===== config.mk =====
export PLATFORM = asap7
export DESIGN_NAME = stack_unit
export DESIGN_NICKNAME = d
export VERILOG_FILES = /design/src/rtl/stack_unit_pkg.sv /design/src/rtl/stack_mem.sv /design/src/rtl/stack_unit.sv
export SDC_FILE = /design/constraint.sdc
export NUM_CORES = 1
export LEC_CHECK = 0
export BUFFER_PORTS_ARGS = -buffer_cell BUFx2_ASAP7_75t_R
export CORE_MARGIN = 2.5
export CORE_UTILIZATION = 45
export CORNER = BC
export CTS_CLUSTER_DIAMETER = 10
export CTS_CLUSTER_SIZE = 14
export DETAILED_ROUTE_END_ITERATION = 8
export PLACE_DENSITY_LB_ADDON = 0.08
export SLEW_MARGIN = 15
export SYNTH_ARGS = -nofsm -noshare
export SYNTH_HDL_FRONTEND = slang
export SYNTH_SLANG_ARGS = --single-unit

===== constraint.sdc =====
# times in ps, capacitances in fF
create_clock -name clk -period 400 [get_ports clk]
set_clock_uncertainty 5 [all_clocks]
set_input_delay 20 -clock clk [delete_from_list [all_inputs] [get_ports clk]]
set_output_delay 20 -clock clk [all_outputs]
set_load 1 [all_outputs]

===== src/rtl/stack_unit_pkg.sv =====
// Shared CPU package: stack geometry defaults, the pointer-width helper and the
// stack controller's operation encoding.
package stack_unit_pkg;

  localparam int DATA_W_DEF = 8;
  localparam int DEPTH_DEF  = 8;

  // The pointer holds a count of 0..DEPTH, so it needs one bit beyond the index width.
  function automatic int sp_width(input int depth);
    return $clog2(depth) + 1;
  endfunction

  // Operation decoded from the push/pop/tos strobes for one cycle.
  typedef enum logic [2:0] {
    OP_IDLE     = 3'd0,
    OP_PUSH     = 3'd1,
    OP_POP      = 3'd2,
    OP_TOS      = 3'd3,
    OP_REPLACE  = 3'd4,
    OP_TOS_PUSH = 3'd5
  } stack_op_e;

endpackage


===== src/rtl/stack_mem.sv =====
// Stack storage: DEPTH x DATA_W register file with one synchronous write port,
// one asynchronous read port and asynchronous clear.
module stack_mem
  import stack_unit_pkg::*;
#(
  parameter int DATA_W = DATA_W_DEF,
  parameter int DEPTH  = DEPTH_DEF,
  localparam int AW    = $clog2(DEPTH)
) (
  input  logic              clk,
  input  logic              rst,
  input  logic              i_we,
  input  logic [AW-1:0]     i_waddr,
  input  logic [DATA_W-1:0] i_wdata,
  input  logic [AW-1:0]     i_raddr,
  output logic [DATA_W-1:0] o_rdata
);

  logic [DATA_W-1:0] r_mem [DEPTH];

  // Clear every entry on reset, otherwise write one entry when enabled.
  always_ff @(posedge clk or posedge rst) begin
    if (rst) begin
      for (int i = 0; i < DEPTH; i++) begin
        r_mem[i] <= '0;
      end
    end else if (i_we) begin
      r_mem[i_waddr] <= i_wdata;
    end
  end

  assign o_rdata = r_mem[i_raddr];

endmodule


===== src/rtl/stack_unit.sv =====
// Hardware stack: push/pop/tos control, entry count pointer, registered read
// output and sticky overflow/underflow flags around a stack_mem register file.
module stack_unit
  import stack_unit_pkg::*;
#(
  parameter int DATA_W = DATA_W_DEF,
  parameter int DEPTH  = DEPTH_DEF,
  localparam int SPW   = sp_width(DEPTH),
  localparam int AW    = $clog2(DEPTH)
) (
  input  logic              clk,
  input  logic              rst,
  input  logic              push,
  input  logic              pop,
  input  logic              tos,
  input  logic              MtoS,
  input  logic [DATA_W-1:0] mem_data,
  input  logic [DATA_W-1:0] alu_res,
  output logic [DATA_W-1:0] stack_out,
  output logic [SPW-1:0]    sp,
  output logic              empty,
  output logic              full,
  output logic              overflow,
  output logic              underflow
);

  logic [SPW-1:0]    r_sp;
  logic [DATA_W-1:0] r_stack_out;
  logic              r_overflow;
  logic              r_underflow;

  logic              w_empty;
  logic              w_full;
  logic [DATA_W-1:0] w_src;
  logic [DATA_W-1:0] w_top;
  logic [SPW-1:0]    w_sp_m1;
  logic [AW-1:0]     w_top_idx;
  stack_op_e         w_op;

  logic              w_push_req;
  logic              w_we;
  logic [AW-1:0]     w_waddr;
  logic [SPW-1:0]    w_sp_nxt;
  logic              w_so_ld;
  logic [DATA_W-1:0] w_so_val;
  logic              w_ovf_set;
  logic              w_und_set;

  assign w_empty   = (r_sp == '0);
  assign w_full    = (r_sp == SPW'(DEPTH));
  assign w_src     = MtoS ? mem_data : alu_res;
  assign w_sp_m1   = r_sp - 1'b1;
  // Only meaningful when not empty; the read is ignored otherwise.
  assign w_top_idx = w_sp_m1[AW-1:0];

  stack_mem #(
    .DATA_W (DATA_W),
    .DEPTH  (DEPTH)
  ) u_mem (
    .clk     (clk),
    .rst     (rst),
    .i_we    (w_we),
    .i_waddr (w_waddr),
    .i_wdata (w_src),
    .i_raddr (w_top_idx),
    .o_rdata (w_top)
  );

  // Classify the strobes: pop dominates tos, and pop with push replaces the top.
  always_comb begin
    w_op = OP_IDLE;
    if (pop) begin
      w_op = push ? OP_REPLACE : OP_POP;
    end else if (tos) begin
      w_op = push ? OP_TOS_PUSH : OP_TOS;
    end else if (push) begin
      w_op = OP_PUSH;
    end
  end

  // Decide this cycle's read, write, pointer move and error flags.
  always_comb begin
    w_push_req = 1'b0;
    w_we       = 1'b0;
    w_waddr    = r_sp[AW-1:0];
    w_sp_nxt   = r_sp;
    w_so_ld    = 1'b0;
    w_so_val   = w_top;
    w_ovf_set  = 1'b0;
    w_und_set  = 1'b0;

    case (w_op)
      OP_PUSH: w_push_req = 1'b1;
      OP_POP: begin
        w_so_ld = 1'b1;
        if (w_empty) begin
          w_so_val  = '0;
          w_und_set = 1'b1;
        end else begin
          w_sp_nxt = w_sp_m1;
        end
      end
      OP_TOS, OP_TOS_PUSH: begin
        // Read sees the top as it was before any push in the same cycle.
        w_so_ld    = 1'b1;
        w_push_req = (w_op == OP_TOS_PUSH);
        if (w_empty) begin
          w_so_val  = '0;
          w_und_set = 1'b1;
        end
      end
      OP_REPLACE: begin
        if (w_empty) begin
          // Nothing to replace: the push still happens, the pop is an error.
          w_und_set  = 1'b1;
          w_push_req = 1'b1;
        end else begin
          w_so_ld = 1'b1;
          w_we    = 1'b1;
          w_waddr = w_top_idx;
        end
      end
      default: ;
    endcase

    if (w_push_req) begin
      if (w_full) begin
        w_ovf_set = 1'b1;
      end else begin
        w_we     = 1'b1;
        w_waddr  = r_sp[AW-1:0];
        w_sp_nxt = r_sp + 1'b1;
      end
    end
  end

  // Pointer, read register and sticky flags; flags clear only on reset.
  always_ff @(posedge clk or posedge rst) begin
    if (rst) begin
      r_sp        <= '0;
      r_stack_out <= '0;
      r_overflow  <= 1'b0;
      r_underflow <= 1'b0;
    end else begin
      r_sp <= w_sp_nxt;
      if (w_so_ld) r_stack_out <= w_so_val;
      if (w_ovf_set) r_overflow <= 1'b1;
      if (w_und_set) r_underflow <= 1'b1;
    end
  end

  assign stack_out = r_stack_out;
  assign sp        = r_sp;
  assign empty     = w_empty;
  assign full      = w_full;
  assign overflow  = r_overflow;
  assign underflow = r_underflow;

endmodule


After elaboration in Yosys (flattened, before gate mapping). Index checks and enable logic that the tools add are counted.

Register bits: 78. Input bits: 22. Bits in read-only memories: 0. Memories kept: 0. Bits in latches: 0. Word-level logic and storage cells: 62. RAM bits: 0. Output and inout port bits: 16.

Eq/ne operators: 6. Bitwise operators: 2. Muxes and demuxes: 32. Shifts and indexed selects: 0. $mul: 0. Div/mod/pow operators: 0. Reduce and logical (&&, ||, !) cells: 5. $add $sub $neg: 2. $lt $le $gt $ge: 3.

Operators with widths (count): bitwise mux 64 bit (1); two-way mux 8 bit (6); binary-select mux 8 bit (select 3 bit) (1); demux 8 bit (select 3 bit) (1); two-way mux 3 bit (8); two-way mux 4 bit (4); two-way mux 1 bit (9); >= comparator 4 bit (second input constant) (2); NOT 3 -> 4 bit (2); == test 3 x 2 -> 1 bit (second input constant) (2); == test 3 bit (second input constant) (2); adder 4 x 1 -> 4 bit (second input constant) (1); == test 4 bit (second input constant) (1); logical NOT 4 bit (1); less-than comparator 4 x 1 -> 1 bit (second input constant) (1); OR reduction 4 bit (1); subtractor 4 x 1 -> 4 bit (second input constant) (1); == test 3 x 1 -> 1 bit (second input constant) (1); case mux 1 bit (3 select lines) (1); OR reduction 3 bit (1); case mux 1 bit (2 select lines) (1); OR reduction 2 bit (1); logical AND 1 bit (1).

Depth between registers and ports, before layout. Gate-level depths: netlist of the first run.

Depth after elaboration: 13. Mapped depth: 7. Depth with buffers taken out: 4.

Hierarchy. Synthesis of the first run repeated with hierarchy kept, for this count alone.

Cells, all modules: 449. Area total of the unflattened synthesis: 63.890 µm².

By module, submodules not included: stack_mem (area each 49.849 µm², seq. area each 24.261 µm², cells an instance 339, times used 1); stack_unit (area each 14.041 µm², seq. area each 5.307 µm², cells an instance 110, times used 1).

Least setup slack after synthesis of the first run. No wires, ideal clock.

Path kind: register -> register. Start: reg r_sp[1] (netlist: sp[1]). End: reg u_mem.r_mem[32] (netlist bit). Data required time: 380.3 ps. Arrival: 177.2 ps. Setup time: 14.7 ps. Stages on the path, launching flop included: 7. Period minus slack after synthesis: 196.9 ps. Setup slack: 203.1 ps. Path buffers: 2. Cells stage by stage: DFFASRHQNx1 > BUFx6f > OR2x6 > OR3x1 > BUFx6f > AOI21x1 > OA21x2.

Cells in the longest elaborated chain, start to end: 11. Elaborated cells between the ends (all ways): 20. Those cells by class: 1 x add/sub; 2 x order compare; 1 x eq/ne; 13 x mux; 1 x bitwise; 2 x reduce/logical.

RTL lines: start, declared (line stack_unit.sv:27) `logic [SPW-1:0] r_sp;`; start signal, assigned (line stack_unit.sv:145) `r_sp <= w_sp_nxt;`; subtractor 4 x 1 -> 4 bit or logical NOT 4 bit (tied branches) (line stack_unit.sv:52, stack_unit.sv:49); two-way mux 3 bit (line stack_unit.sv:113) `if (w_empty) begin`; two-way mux 3 bit (line stack_unit.sv:92) `case (w_op)`; two-way mux 3 bit (line stack_unit.sv:127) `if (w_full) begin`; two-way mux 3 bit (line stack_unit.sv:126) `if (w_push_req) begin`; NOT 3 -> 4 bit (not written as such) (line stack_mem.sv:28) `r_mem[i_waddr] <= i_wdata;`; >= comparator 4 bit (not written as such) or less-than comparator 4 x 1 -> 1 bit (tied branches) (line stack_mem.sv:28); logical AND 1 bit (not written as such) (line stack_mem.sv:28); two-way mux 8 bit (not written as such) (line stack_mem.sv:28); demux 8 bit (select 3 bit) (line stack_mem.sv:28); bitwise mux 64 bit (line stack_mem.sv:28); end signal, assigned by index (line stack_mem.sv:28); end, declared (line stack_mem.sv:19) `logic [DATA_W-1:0] r_mem [DEPTH];`.

Several ways; a longest one is shown, not always the timed one. A chain may end at the register's enable or synchronous reset.

Worst setup path in the final report of the first run.
Start: reg r_sp[2] (netlist: sp[2]). End: out empty.

Cells in the longest elaborated chain, start to end: 1.

RTL lines: logical NOT 4 bit (line stack_unit.sv:49) `assign w_empty = (r_sp == '0);`; end, declared (line stack_unit.sv:21) `output logic empty,`.

No other way between the ends.

==> results.json, run 1 <==
{
  "outcome": "finished with violations",
  "grt_pass1_wl_um": 2290,
  "violations": "negative hold slack",
  "hold_viol": 3,
  "postLayoutCoreUtil": 0.518,
  "drv_cap": 0,
  "ys_warn_count": 1,
  "path_cells": "BUFx3 > AND4x1 > BUFx2",
  "vias": 4610,
  "insertedDiodeCount": 0,
  "critPathSlowestCell": "DFFASRHQNx1",
  "fin_crit_ps": 269,
  "rsz0062_at_grt": "false",
  "ctsResizeCount": 0,
  "wl_um": 1520,
  "synthTopCellsByArea": "DFFASRHQNx1 44%, OA21x2 7.7%, AOI211x1 4.9%, AO21x1 4.4%, NAND2x1 4.4%",
  "finalCritPeriodShare": 0.673,
  "boundaryPins": 38,
  "area_growth_pct": 10.7,
  "fillers": 750,
  "grt_pass1_vias": 4001,
  "multi_input_area_um2": 32.2,
  "regArea_um2": 29.6,
  "setup_violations": 0,
  "p_total_w": 0.00158,
  "cts.reportedPaths.clkPinSlew_ps": 18,
  "clock-root-buffer": "BUFx4",
  "hold_path_class": "input pin to asynchronous set/reset pin",
  "seq_area_frac_synth": 0.436,
  "coreArea_um2": 145,
  "grt_max_degree": 57,
  "layout-drive-gt1-share": 0.315,
  "syn_area_um2": 67.8,
  "grt_overflow": 0,
  "ys_seq_elements": 78,
  "cp_max_fo": 23,
  "worst_pin_slew_ps": 201,
  "fin_tns_setup_ps": 0,
  "holdWs_ps": -1.12,
  "die-area_um2": 298,
  "ys_types": 35,
  "avgSynthCellArea_um2": 0.152,
  "wl_m3_um": 710,
  "grt.total_usage": 0.0612,
  "synth_top_area_frac": 0.436,
  "cts_max_path_buffers": 2,
  "port_buffers": 37,
  "ctsHtreeMaxLevel": 3,
  "wl_m2_um": 643,
  "place_congestion": 0.564,
  "drt_iter0_drc": 111,
  "start_util": 0.468,
  "crit_buf_inv": 2,
  "maxSlewHeadroom": 0.371,
  "powerDensity_nw_per_um2": 21100,
  "dr.pass1.iters": 4,
  "die_y_um": 17.3,
  "avgViaCountPerCell": 7.34,
  "slew_violations": 0,
  "cp.arrival_ps": 244,
  "dr_wl_m4_um": 143,
  "worst_path_dominant_cell_family": "flip-flops",
  "cts_sinks": 78,
  "die_x_um": 17.3,
  "max-vdd-ir-drop_mv": 4.18,
  "hpwl_um": 1100,
  "cp_data_required_time_ps": 375,
  "power_leakage_nw": 34.0,
  "final_nets": 557,
  "yosysTopAreaCell": "DFFASRHQNx1",
  "syn_inst": 446,
  "max_freq_mhz": 3720,
  "clkLatencyLatePin_ps": 49,
  "drc": 0,
  "worst_path_largest_cell_delay_ps": 77,
  "cts_tree": "done",
  "endpoint_kind": "output pin",
  "crit_path_start_kind": "register",
  "rows": 44,
  "crit_type": "register to output pin",
  "wl_per_cell_um": 2.43,
  "cts_buffers": 9,
  "antenna_left": 0
}
[report_power, final]
| part | internal (W) | switching [W] | total (W) |
|---|---|---|---|
| sequential | 0.000512 | 0.000110 | 0.000622 |
| combinational | 0.000363 | 0.000367 | 0.000729 |
| clock | 0.000131 | 0.000102 | 0.000233 |
| total | 0.00101 | 0.000578 | 0.00158 |
[worst paths after layout]
| kind | from | to | slack [ps] | cells after the start |
|---|---|---|---|---|
| max reg2reg | sp[2]$_DFF_PP0_ | u_mem.r_mem[13]$_DFFE_PP0P_ | 145 | 4 |
| max | sp[2]$_DFF_PP0_ | empty | 131 | 3 |
| min | rst | u_mem.r_mem[45]$_DFFE_PP0P_ | -1 | 2 |
| min in group clk | tos | underflow$_DFFE_PP0P_ | 2 | 4 |
| max in group asynchronous | rst | u_mem.r_mem[15]$_DFFE_PP0P_ | 308 | 3 |
| min reg2reg | underflow$_DFFE_PP0P_ | underflow$_DFFE_PP0P_ | 32 | 1 |
[cells in the final DEF, fill, tap and decap left out, drive strengths merged]
master     instances
AOI22              2
OR4                6
AND3              10
AOI21             18
AND4               8
OAI21             12
XNOR2              1
BUF               61
AND5               1
DFFASRHQN         78
TIEHI             78
AO21              34
AO221              6
OR2                5
OR3                6
AND2              22
OA211              6
AO22               6
NAND3              1
AOI211            19
NOR2               7
OA31               5
OA22               4
AO211              8
AO222              2
OAI22              5
NAND2             34
INV               40
AO32               4
OA21              51
[cell usage after synthesis]
library cell / number
XNOR2x1: 1
BUFx3: 11
NAND3x1: 1
INVx1: 36
OAI22x1: 5
AO211x2: 8
OA21x2: 51
AOI21x1: 18
NOR2x1: 7
AND4x1: 8
DFFASRHQNx1: 78
INVx2: 3
OR3x1: 6
NAND2x1: 34
OA31x2: 5
TIEHIx1: 1
AND5x1: 1
AO222x2: 2
BUFx6f: 11
AO221x1: 6
OR2x2: 4
OA211x2: 6
AND3x4: 1
AOI211x1: 19
AOI22x1: 2
OR2x6: 1
AO21x1: 34
BUFx2: 23
AND3x1: 9
AND2x2: 22
OA22x2: 4
OR4x1: 6
AO22x1: 6
AO32x1: 4
OAI21x1: 12
[sequential cells by signal, summed over array words and instances (netlist names)]
signal       cells
u_mem.r_mem     64
sp               4
underflow        1
overflow         1
stack_out        8
[per-stage QoR]
stage	cell area [um^2]	setup WS, ps	std cells
3_5_place_dp	72.8	151	610
2_1_floorplan	71.2	203	523
4_1_cts	75.1	131	628
5_1_grt	75.1	123	628
6_report	75.1	131	628
3_3_place_gp	72.8	152	610
[cells by family (layout without fill, tap and decap cells)]
kind of cell / Yosys count / count (layout) / synth area share
compound gates: 182 / 182 / 0.336
other cells: 1 / 78 / 0.000645
flops: 78 / 78 / 0.436
xor+xnor: 1 / 1 / 0.00258
buf+inv: 84 / 101 / 0.0884
simple gates: 100 / 100 / 0.137
[layout make-up]
class	instances	area share
multi-input cells	283	0.429
flip-flops and latches	78	0.394
repair buffers	46	0.0460
tie cells	78	0.0455
well taps	88	0.0342
clock buffers	15	0.0272
inverters	39	0.0235
clock inverters	1	0.000971
[per-layer routing]
metal | share of wire | track usage
M7 | 0 | 0
M6 | 0 | 0
M5 | 0.018 | 0.0139
M4 | 0.094 | 0.0243
M3 | 0.47 | 0.113
M2 | 0.42 | 0.148
[what timing repair did]
item,in CTS,in global routing
setup buffers,0,0
hold buffers,2,0
endpoints found under the hold margin,2,0
setup endpoints to repair,0,0
Note: power is estimated with default switching activity, not from simulation.
==> run 2, diff against run 1 <==
- clock period: 400 -> 260 ps (I/O delays scaled with it)
==> run 2 against run 1 <==
Total power rose by 52%. Utilization rose by 0.84 points. Highest routed layer unchanged. Global-route usage rose by 0.19 points. Clock power rose by 23%. Design area rose by 1.6%. Critical path depth rose by 1. The run now ends clean.
==> results.json, run 2 (synthesis results as in run 1) <==
{
  "outcome": "complete, no violations",
  "fin_crit_ps": 234,
  "power_leakage_nw": 35.3,
  "cts_max_path_buffers": 2,
  "p_total_w": 0.00241,
  "maxSlewHeadroom": 0.623,
  "start_util": 0.468,
  "cp.arrival_ps": 216,
  "worst_pin_slew_ps": 121,
  "rows": 44,
  "fin_ws_ps": 26.1,
  "die_x_um": 17.3,
  "antenna_left": 0,
  "insertedDiodeCount": 0,
  "largest_reg_flops": 64,
  "fin_tns_setup_ps": 0,
  "dr.pass1.iters": 4,
  "crit_path_start_kind": "register",
  "path_cells": "BUFx3 > AND3x1 > AND2x2 > BUFx2",
  "r2r_start": "sp[2]$_DFF_PP0_",
  "grt.total_usage": 0.0631,
  "worst_path_dominant_cell_family": "flip-flops",
  "max-vdd-ir-drop_mv": 5.22,
  "coreArea_um2": 145,
  "r2r_cells": 4,
  "worst_path_largest_cell_delay_ps": 69,
  "cts_sinks": 78,
  "layout-drive-gt1-share": 0.337,
  "wl_per_cell_um": 2.39,
  "critPathSlowestCell": "DFFASRHQNx1",
  "rsz0062_at_grt": "false",
  "cts_tree": "done",
  "crit_buf_inv": 2,
  "grt_pass1_vias": 4353,
  "clock-root-buffer": "BUFx4",
  "drv_cap": 0,
  "setup_violations": 0,
  "die-area_um2": 298,
  "ctsHtreeMaxLevel": 3,
  "timing.rr.end": "u_mem.r_mem[19]$_DFFE_PP0P_",
  "boundaryPins": 38,
  "finalCritPeriodShare": 0.900,
  "cts.reportedPaths.clkPinSlew_ps": 18,
  "final_nets": 576,
  "grt_pass1_wl_um": 2400,
  "max_freq_mhz": 4280,
  "regMostFlops": "u_mem.r_mem",
  "drc": 0,
  "crit_type": "register to output pin",
  "layout_common_cells": "78 x DFFASRHQNx1, 78 x TIEHIx1, 51 x OA21x2",
  "dp_slack_ps": 46.7,
  "reg2reg_slack_ps": 41,
  "hold_path_class": "input pin to asynchronous set/reset pin",
  "slew_violations": 0,
  "place_congestion": 0.567,
  "clkLatencyLatePin_ps": 48,
  "endpoint_kind": "output pin",
  "avgViaCountPerCell": 7.30,
  "cp_max_fo": 9,
  "grt_overflow": 0,
  "grt_max_degree": 45,
  "powerDensity_nw_per_um2": 31600,
  "vias": 4719,
  "die_y_um": 17.3,
  "cts_buffers": 9,
  "hpwl_um": 1130,
  "area_growth_pct": 12.5,
  "drt_iter0_drc": 150,
  "cp_data_required_time_ps": 242,
  "port_buffers": 37,
  "wl_um": 1550,
  "hold_viol": 0
}
-- run 2: cell count changes in the layout (fill, tap and decap cells not counted), sizes merged --
cell / change
BUF: +16
INV: +2
-- run 2: how the worst max path moves through the flow --
stage	start	end	depth (start not counted)
floorplan	sp[1]$_DFF_PP0_	u_mem.r_mem[32]$_DFFE_PP0P_	6
global placement	sp[2]$_DFF_PP0_	u_mem.r_mem[21]$_DFFE_PP0P_	4
detailed placement	sp[2]$_DFF_PP0_	u_mem.r_mem[16]$_DFFE_PP0P_	4
CTS	sp[1]$_DFF_PP0_	full	4
global route	sp[1]$_DFF_PP0_	full	4
finish	sp[1]$_DFF_PP0_	full	4
-- run 2: metal layers --
layer	track usage	routed length (um)
M3	0.119	729
M6	0	0
M5	0.0150	25
M4	0.0277	160
M7	0	0
M2	0.146	629
-- run 2: through the flow --
| stage | area, um^2 | hold slack [ps] | utilization | cells |
|---|---|---|---|---|
| after floorplan | 71.2 | 17.8 | - | 523 |
| after global placement | 74.2 | 32.3 | 0.512 | 624 |
| after detailed placement | 74.2 | 33.0 | 0.512 | 624 |
| after CTS | 76.3 | 6.07 | 0.526 | 646 |
| after global routing | 76.3 | 3.73 | 0.526 | 646 |
| final | 76.3 | 6.47 | 0.526 | 646 |
-- run 2: repair_timing --
item / in CTS / in global routing
endpoints found under the hold margin: 37 / 0
setup buffers: 0 / 0
resized for setup: 0 / 0
hold buffers: 7 / 0
-- run 2: report_power, final --
| group | total (W) | leakage (nW) | switching (W) | internal [W] |
|---|---|---|---|---|
| sequential | 0.000964 | 9.56 | 0.000177 | 0.000787 |
| clock | 0.000287 | 1.20 | 0.000159 | 0.000128 |
| combinational | 0.00116 | 24.6 | 0.000566 | 0.000591 |
| total | 0.00241 | 35.3 | 0.000902 | 0.00151 |
-- run 2: worst min-delay path: cells and delay by family --
| family | cells | cell delay [ps] |
|---|---|---|
| buffers and inverters | 4 | 74 |
-- run 2: area by class of cell --
class | count | area (um^2)
sequential | 78 | 29.6
clock buffer | 12 | 1.34
multi-input combinational | 283 | 32.2
tap | 88 | 2.57
inverter | 39 | 1.76
fill | 760 | 68.7
tie | 78 | 3.41
timing repair buffer | 65 | 5.22
clock inverter | 3 | 0.233
==> run 3, diff against run 2 <==
--- a/config.mk
+++ b/config.mk
@@ -14,3 +14,2 @@
 export DETAILED_ROUTE_END_ITERATION = 8
-export PLACE_DENSITY_LB_ADDON = 0.08
 export SLEW_MARGIN = 15
==> constraint.sdc (replaced) <==
# times in ps, capacitances in fF
create_clock -name clk -period 260 [get_ports clk]
set_clock_uncertainty 5 [all_clocks]
set_input_delay 52 -clock clk [delete_from_list [all_inputs] [get_ports clk]]
set_output_delay 52 -clock clk [all_outputs]
set_load 1 [all_outputs]
==> run 3 against run 2 <==
Via count shrank 0.17%. Combinational power grew 4%. Non-clock buffer count grew 5. Sequential cell count is the same. Final cell count grew 0.77%. Global-route usage is essentially flat. Critical path depth is the same. Clock power grew 12%. Routed wire length grew 1.5%. Die area is the same. Critical path type unchanged.
==> results.json, run 3 (synthesis results as in run 1) <==
{
  "hold_path_class": "input pin to asynchronous set/reset pin",
  "wl_per_cell_um": 2.41,
  "area_growth_pct": 13.7,
  "crit_type": "register to output pin",
  "cts_max_path_buffers": 2,
  "cts_hold_buf": 0,
  "start_util": 0.468,
  "fin_tns_setup_ps": 0,
  "place_inst": 629,
  "cts_buffers": 9,
  "fillers": 768,
  "rsz0062_at_grt": "false",
  "largest_reg_flops": 64,
  "avgViaCountPerCell": 7.24,
  "hold_viol": 0,
  "critPathSlowestCell": "DFFASRHQNx1",
  "setup_violations": 0,
  "finalCritPeriodShare": 0.944,
  "outcome": "complete, no violations",
  "regMostFlops": "u_mem.r_mem",
  "cts.reportedPaths.clkPinSlew_ps": 18,
  "drc": 0,
  "coreArea_um2": 145,
  "hpwl_um": 1170,
  "worst_pin_slew_ps": 103,
  "cp_data_required_time_ps": 203,
  "die-area_um2": 298,
  "grt_pass1_vias": 4229,
  "powerDensity_nw_per_um2": 32200,
  "fin_crit_ps": 245,
  "cts_tree": "done",
  "antenna_left": 0,
  "cp.arrival_ps": 188,
  "max-vdd-ir-drop_mv": 5.69,
  "wl_um": 1570,
  "slew_violations": 0,
  "power_leakage_nw": 36.2,
  "path_cells": "BUFx3 > AND3x1 > AND2x2 > BUFx2",
  "vias": 4711,
  "final_nets": 581,
  "die_x_um": 17.3,
  "grt_overflow": 0,
  "place_congestion": 0.586,
  "clkLatencyLatePin_ps": 48,
  "crit_buf_inv": 2,
  "worst_path_largest_cell_delay_ps": 50,
  "grt_max_degree": 29,
  "worst_path_dominant_cell_family": "simple AND/OR/NAND/NOR gates",
  "cp_max_fo": 7,
  "maxSlewHeadroom": 0.679,
  "boundaryPins": 38,
  "max_freq_mhz": 4080,
  "die_y_um": 17.3,
  "endpoint_kind": "output pin",
  "drt_iter0_drc": 137,
  "grt_pass1_wl_um": 2390,
  "ctsHtreeMaxLevel": 3,
  "port_buffers": 37,
  "ctsResizeCount": 0,
  "dr.pass1.iters": 3,
  "crit_path_start_kind": "register",
  "layout_common_cells": "78 x DFFASRHQNx1, 78 x TIEHIx1, 51 x OA21x2",
  "grt.total_usage": 0.0632,
  "rows": 44,
  "clock-root-buffer": "BUFx4",
  "instances_no_fill": 651,
  "drv_cap": 0,
  "insertedDiodeCount": 0,
  "layout-drive-gt1-share": 0.343,
  "cts_sinks": 78
}
==> run 3: changes by cell type in the layout (fill, tap and decap cells not counted), sizes merged <==
cell	before	now
INV	42	41
BUF	77	83
==> run 3: path summary, 6_finish.rpt <==
check / cells after the start / start / slack, ps / to
max: 4 / sp[0]$_DFF_PP0_ / 15 / full
min in group clk: 3 / tos / 24 / underflow$_DFFE_PP0P_
max in group asynchronous: 3 / rst / 164 / u_mem.r_mem[25]$_DFFE_PP0P_
min reg2reg: 1 / underflow$_DFFE_PP0P_ / 32 / underflow$_DFFE_PP0P_
min: 2 / rst / 12 / u_mem.r_mem[36]$_DFFE_PP0P_
max reg2reg: 5 / sp[0]$_DFF_PP0_ / 42 / u_mem.r_mem[25]$_DFFE_PP0P_
==> run 3: where the power goes <==
part           leakage (nW)  total, W  switching, W  internal (W)
sequential             9.56  0.000949      0.000162      0.000787
combinational          25.1   0.00121      0.000593      0.000621
clock                  1.48  0.000322      0.000157      0.000164
==> run 3: routing by layer <==
layer	part of all wire	up-vias	track usage	wire, um
M4	0.096	31	0.0217	151
M1	-	1713	-	-
M7	0	-	0	0
M2	0.40	2669	0.150	629
M5	0.017	0	0.0158	27
M3	0.48	298	0.120	760
M6	0	0	0	0
==> run 3: repair_timing <==
action                                  in CTS  in global routing
gates cloned                                 0                  0
endpoints found under the setup margin       1                  2
setup buffers                                1                  6
==> run 3: area by class of cell <==
class | instances | area [um^2] | share of cell area
clock buffer | 13 | 1.68 | 0.0218
clock inverter | 2 | 0.160 | 0.00208
inverter | 39 | 1.76 | 0.0229
multi-input combinational | 283 | 32.2 | 0.417
sequential | 78 | 29.6 | 0.384
tap | 88 | 2.57 | 0.0333
tie | 78 | 3.41 | 0.0443
timing repair buffer | 70 | 5.76 | 0.0747
==> run 3: per-stage QoR <==
stage               cell area (um^2)  hold slack (ps)  power [W]  setup slack (ps)  utilization
finish                          77.1             12.3    0.00248              14.6        0.532
detailed placement              74.5             33.0    0.00214              31.3        0.514
CTS                             76.4             13.7    0.00246            0.0266        0.527
global placement                74.5             31.9    0.00213              34.0        0.514
global route                    77.1             11.0    0.00257              6.50        0.532
floorplan                       71.2             30.9    0.00198              62.3            -
